$ cat src/rtl/alu_arbiter.sv
// alu_arbiter: round-robin arbiter and sequencer that shares one 16-bit
// combinational arithmetic unit among NREQ requesters.
//
// A request (operands, 4-bit select, carry-in) is accepted over a
// valid/ready handshake. The winner's payload is registered and driven onto
// the unit for one full cycle. The unit's result, carry and compare flag are
// captured and returned with the requester id over a second valid/ready
// handshake.
//
// Ports:
//   clk, rst_n                 clock (rising edge), async active-low reset
//   req_valid/req_ready[NREQ]  request handshake, ready is one-hot or zero
//   req_a/req_b[NREQ*16]       operands, requester i at [16i+15:16i]
//   req_sel[NREQ*4]            select, requester i at [4i+3:4i]
//   req_cin[NREQ]              carry-in
//   alu_a/alu_b/alu_sel/alu_cin  registered operands to the unit
//   alu_res/alu_cout/alu_cmp   unit outputs
//   rsp_valid/rsp_ready        response handshake
//   rsp_id/rsp_data/rsp_cout/rsp_cmp  captured response
//   op_count, stall_count      only with ALU_ARB_PERF_EN defined: count of
//                              response handshakes and of stalled RESP cycles
//
// Optional macro: ALU_ARB_PERF_EN (adds the two performance counters).
//
// Timing: accept in cycle 0, EXEC in cycle 1, rsp_valid in cycle 2; one
// operation per 3 cycles at best.

module alu_arbiter #(
  parameter int NREQ = 4,
  parameter int IDW  = $clog2(NREQ)
) (
  input  logic              clk,
  input  logic              rst_n,
  input  logic [NREQ-1:0]   req_valid,
  output logic [NREQ-1:0]   req_ready,
  input  logic [NREQ*16-1:0] req_a,
  input  logic [NREQ*16-1:0] req_b,
  input  logic [NREQ*4-1:0] req_sel,
  input  logic [NREQ-1:0]   req_cin,
  output logic [15:0]       alu_a,
  output logic [15:0]       alu_b,
  output logic [3:0]        alu_sel,
  output logic              alu_cin,
  input  logic [15:0]       alu_res,
  input  logic              alu_cout,
  input  logic              alu_cmp,
  output logic              rsp_valid,
  input  logic              rsp_ready,
  output logic [IDW-1:0]    rsp_id,
  output logic [15:0]       rsp_data,
  output logic              rsp_cout,
`ifdef ALU_ARB_PERF_EN
  output logic [15:0]       op_count,
  output logic [15:0]       stall_count,
`endif
  output logic              rsp_cmp
);

  typedef enum logic [1:0] {IDLE, EXEC, RESP} state_t;

  state_t state, state_nxt;

  // Packed views: element i lines up with bits [W*i+W-1:W*i] of the flat bus.
  logic [NREQ-1:0][15:0] a_arr, b_arr;
  logic [NREQ-1:0][3:0]  sel_arr;

  assign a_arr   = req_a;
  assign b_arr   = req_b;
  assign sel_arr = req_sel;

  logic [IDW-1:0] last, winner, cand;
  logic           any_vld;

  // Round-robin pick: scan last+1, last+2, ... (mod NREQ); first valid wins.
  always_comb begin
    winner  = '0;
    cand    = '0;
    any_vld = 1'b0;
    for (int k = 1; k <= NREQ; k++) begin
      cand = IDW'((int'(last) + k) % NREQ);
      if (!any_vld && req_valid[cand]) begin
        any_vld = 1'b1;
        winner  = cand;
      end
    end
  end

  wire grant = (state == IDLE) && any_vld;

  // Gated by rst_n so ready reads zero for as long as reset is held, even
  // with requests pending.
  always_comb begin
    req_ready = '0;
    if (grant && rst_n) req_ready[winner] = 1'b1;
  end

  always_comb begin
    state_nxt = state;
    unique case (state)
      IDLE:    if (any_vld) state_nxt = EXEC;
      EXEC:    state_nxt = RESP;
      RESP:    if (rsp_ready) state_nxt = IDLE;
      default: state_nxt = IDLE;
    endcase
  end

  always_ff @(posedge clk or negedge rst_n) begin
    if (!rst_n) begin
      state     <= IDLE;
      last      <= IDW'(NREQ - 1);
      alu_a     <= '0;
      alu_b     <= '0;
      alu_sel   <= '0;
      alu_cin   <= 1'b0;
      rsp_valid <= 1'b0;
      rsp_id    <= '0;
      rsp_data  <= '0;
      rsp_cout  <= 1'b0;
      rsp_cmp   <= 1'b0;
    end else begin
      state <= state_nxt;
      if (grant) begin
        alu_a   <= a_arr[winner];
        alu_b   <= b_arr[winner];
        alu_sel <= sel_arr[winner];
        alu_cin <= req_cin[winner];
        last    <= winner;
        rsp_id  <= winner;
      end
      if (state == EXEC) begin
        rsp_data  <= alu_res;
        rsp_cout  <= alu_cout;
        rsp_cmp   <= alu_cmp;
        rsp_valid <= 1'b1;
      end else if (state == RESP && rsp_ready) begin
        rsp_valid <= 1'b0;
      end
    end
  end

`ifdef ALU_ARB_PERF_EN
  // Free-running, wrap naturally at 16 bits.
  always_ff @(posedge clk or negedge rst_n) begin
    if (!rst_n) begin
      op_count    <= '0;
      stall_count <= '0;
    end else begin
      if (rsp_valid && rsp_ready)        op_count    <= op_count + 16'd1;
      if (state == RESP && !rsp_ready)   stall_count <= stall_count + 16'd1;
    end
  end
`endif

endmodule

$ cat config.mk
export PLATFORM = asap7
export DESIGN_NAME = alu_arbiter
export DESIGN_NICKNAME = d
export VERILOG_FILES = /design/src/rtl/alu_arbiter.sv
export SDC_FILE = /design/constraint.sdc
export NUM_CORES = 1
export LEC_CHECK = 0
export BUFFER_PORTS_ARGS = -buffer_cell BUFx4_ASAP7_75t_R
export CAP_MARGIN = 40
export CORE_UTILIZATION = 45
export CORNER = TC
export CTS_CLUSTER_DIAMETER = 10
export DETAILED_ROUTE_END_ITERATION = 16
export PLACE_DENSITY = 0.83
export REMOVE_ABC_BUFFERS = 1
export SYNTH_ARGS = -nofsm -noshare
export SYNTH_HDL_FRONTEND = slang
export SYNTH_SLANG_ARGS = --single-unit
$ cat constraint.sdc
# times in ps, capacitances in fF
create_clock -name clk -period 499 [get_ports clk]
set_clock_uncertainty 20 [all_clocks]
set_input_delay 74.85 -clock clk [delete_from_list [all_inputs] [get_ports clk]]
set_output_delay 74.85 -clock clk [all_outputs]
set_load 1 [all_outputs]
==> results_dict.tcl <==
set metrics [dict create \
    port_buffers 234 \
    cp_max_fo 11 \
    rows 41 \
    rr_endpoint "alu_a[12]" \
    clock_sinks 62 \
    ys_ff_latch 62 \
    synth.distinct_cells 24 \
    vias 5591 \
    gp_congestion 0.561 \
    route.detailed.drc 0 \
    postRouteAntennaNets 0 \
    min_period_over_period_pct 88.1 \
    nets 881 \
    postCtsResizedCells 0 \
    fmax_mhz 2270 \
    drv_cap 0 \
    gr-total-overflow 0 \
    place_ws_ps 108 \
    slew_violations 0 \
    ys_warn_count 1 \
    clockBufferDepth 2 \
    syn2layout_area_growth_pct 49.9 \
    hold_violations 0 \
    via_per_inst 7.03 \
    leakagePower_nw 67.5 \
    peakVddDrop_mv 4.77 \
    cts_buffers 9 \
    syn_area_um2 58.2 \
    p_per_area_mw_per_mm2 12600 \
    post-synth-top-count-cell "OA21x2" \
    synth-async-reset-ratio_pct 100 \
    crit_required_ps 404 \
    fillers 687 \
    ios 235 \
    synth_flop_cell "DFFASRHQNx1" \
    syn_inst 427 \
    synth_largest_area_cell "DFFASRHQNx1" \
    power.total_mw 1.10 \
    dr.pass1.iters 4 \
    wl_per_cell_um 2.25 \
    rsz0062_at_grt "no" \
    fin_setup_tns_ps 0 \
    worst_slack_ps 59.2 \
    setup.worst_path.start_class "flop" \
    core_area_um2 126 \
    end_kind "output pin" \
    final_util_pct 69.5 \
    grt_use_total_pct 12.3 \
    clkTransAtPathRegs_ps 21 \
    clk_latency_ps 60 \
    period_minus_slack_ps 440 \
    die_area_um2 179 \
    synth_commonest_cells "78 x OA21x2, 65 x INVx1, 62 x DFFASRHQNx1" \
    die_w_um 13.4 \
    grt_max_degree 40 \
    drtIter0Drc 163 \
    worst_hold_path_type "primary input to asynchronous set/reset pin" \
    cts_tree "built" \
    reg2reg_depth 6 \
    crit_type "flop to output pin" \
    drive_above_1_share_pct 53.9 \
    setup_viol 0 \
    cts_max_level 3 \
    start_util_pct 46.4 \
    dp_hpwl_um 1370 \
    worstReg2RegStart "last[0]" \
    diodes 0 \
    grt_pass1_vias 5332 \
    avgSynthCellArea_um2 0.136 \
    die_h_um 13.4 \
    synth_area_leaders "DFFASRHQNx1 40%, OA21x2 14%, AO221x1 9.3%" \
    grt_pass1_wl_um 2770 \
    yosysSeqAreaShare_pct 40.4 \
    routed_wl_um 1790 \
    critPathArrivalTime_ps 345 \
    r2r_setup_slack_ps 113 \
    synth_top_area_share_pct 40.4 \
    status "finished clean" \
    max-slew-margin-rel_pct 58.5 \
    worstMarginPinSlew_ps 133 \
    cts-root-buf "BUFx4" \
]
worst max-delay path, cell delays in order, from the launching register on:
cell and delay (ps):
DFFASRHQNx1 84, OA211x2 58, NOR3x1 46, AND3x1 42, AND3x1 26, BUFx4 26
kinds of logic after synthesis:
| family | count (synthesis) | synth area share (%) |
|---|---|---|
| compound gates | 186 | 38.1 |
| buf+inv | 104 | 10.2 |
| simple gates | 74 | 11.3 |
| flops | 62 | 40.4 |
| other cells | 1 | 0.0752 |
power breakdown:
| part | total, mW | internal [mW] | switching [mW] |
|---|---|---|---|
| clock network | 0.126 | 0.0734 | 0.0526 |
| registers | 0.304 | 0.265 | 0.0389 |
| logic | 0.668 | 0.374 | 0.294 |
| total | 1.10 | 0.713 | 0.386 |
layout make-up:
class,instances,area (um2),share of cell area (%)
inverter,66,2.92,3.34
clock inverter,1,0.0729,0.0836
multi-input combinational,260,28.7,32.9
tap,82,2.39,2.74
clock buffer,15,1.95,2.24
timing repair buffer,247,25.0,28.7
tie,62,2.71,3.11
sequential,62,23.5,26.9
worst max-delay path by stage:
stage	endpoint	cells past startpoint	slack [ps]	start
after floorplan	req_ready[2]	4	14	state[0]
after global placement	req_ready[1]	7	111	req_valid[0]
after detailed placement	req_ready[1]	7	108	req_valid[0]
after CTS	req_ready[2]	5	58	last[0]
after global routing	req_ready[2]	6	45	last[1]
final	req_ready[2]	5	59	last[0]
placed cells by master, fill, tap and decap left out:
cell type    Yosys  layout
BUFx4            0     243
OA21x2          78      78
INVx1           65      64
DFFASRHQNx1     62      62
TIEHIx1          1      62
AND3x1          44      44
AO221x1         37      37
OA22x2          37      37
AO21x1          22      22
NOR2x1          22      22
BUFx3            4      12
NAND2x1          3       3
AO32x1           3       3
OAI21x1          3       3
BUFx10           0       3
INVx2            1       2
AND2x2           2       2
AOI22x1          2       2
AOI21x1          2       2
BUFx8            0       2
BUFx2           31       2
OA211x2          1       1
NOR3x1           1       1
OR3x1            1       1
OR2x2            1       1
AO22x1           1       1
INVx3            0       1
registers in the layout (all words and copies together), names as in the netlist:
signal,flops
rsp_valid,1
alu_a,16
alu_cin,1
alu_sel,4
rsp_cout,1
rsp_cmp,1
alu_b,16
rsp_data,16
last,2
rsp_id,2
state,2
through the flow:
stage               hold slack, ps  instance area, um2  std cells
global route                  16.0                87.2        795
floorplan                     28.2                57.8        450
detailed placement            38.0                85.1        778
finish                        16.3                87.2        795
global placement              37.2                85.1        778
CTS                           5.18                87.2        794
routing by layer:
| metal | vias to the layer above | wire [um] | GRT usage, % |
|---|---|---|---|
| M6 | 0 | 0 | 0 |
| M5 | 0 | 107 | 4.87 |
| M2 | 2899 | 564 | 26.4 |
| M7 | - | 0 | 0 |
| M1 | 2032 | - | - |
| M4 | 118 | 327 | 7.13 |
| M3 | 542 | 791 | 22.8 |
what timing repair did:
action / CTS / global route
setup buffers: 0 / 0
hold buffers: 0 / 1
hold endpoints to repair: 0 / 1
Note: power is estimated with default switching activity, not from simulation.
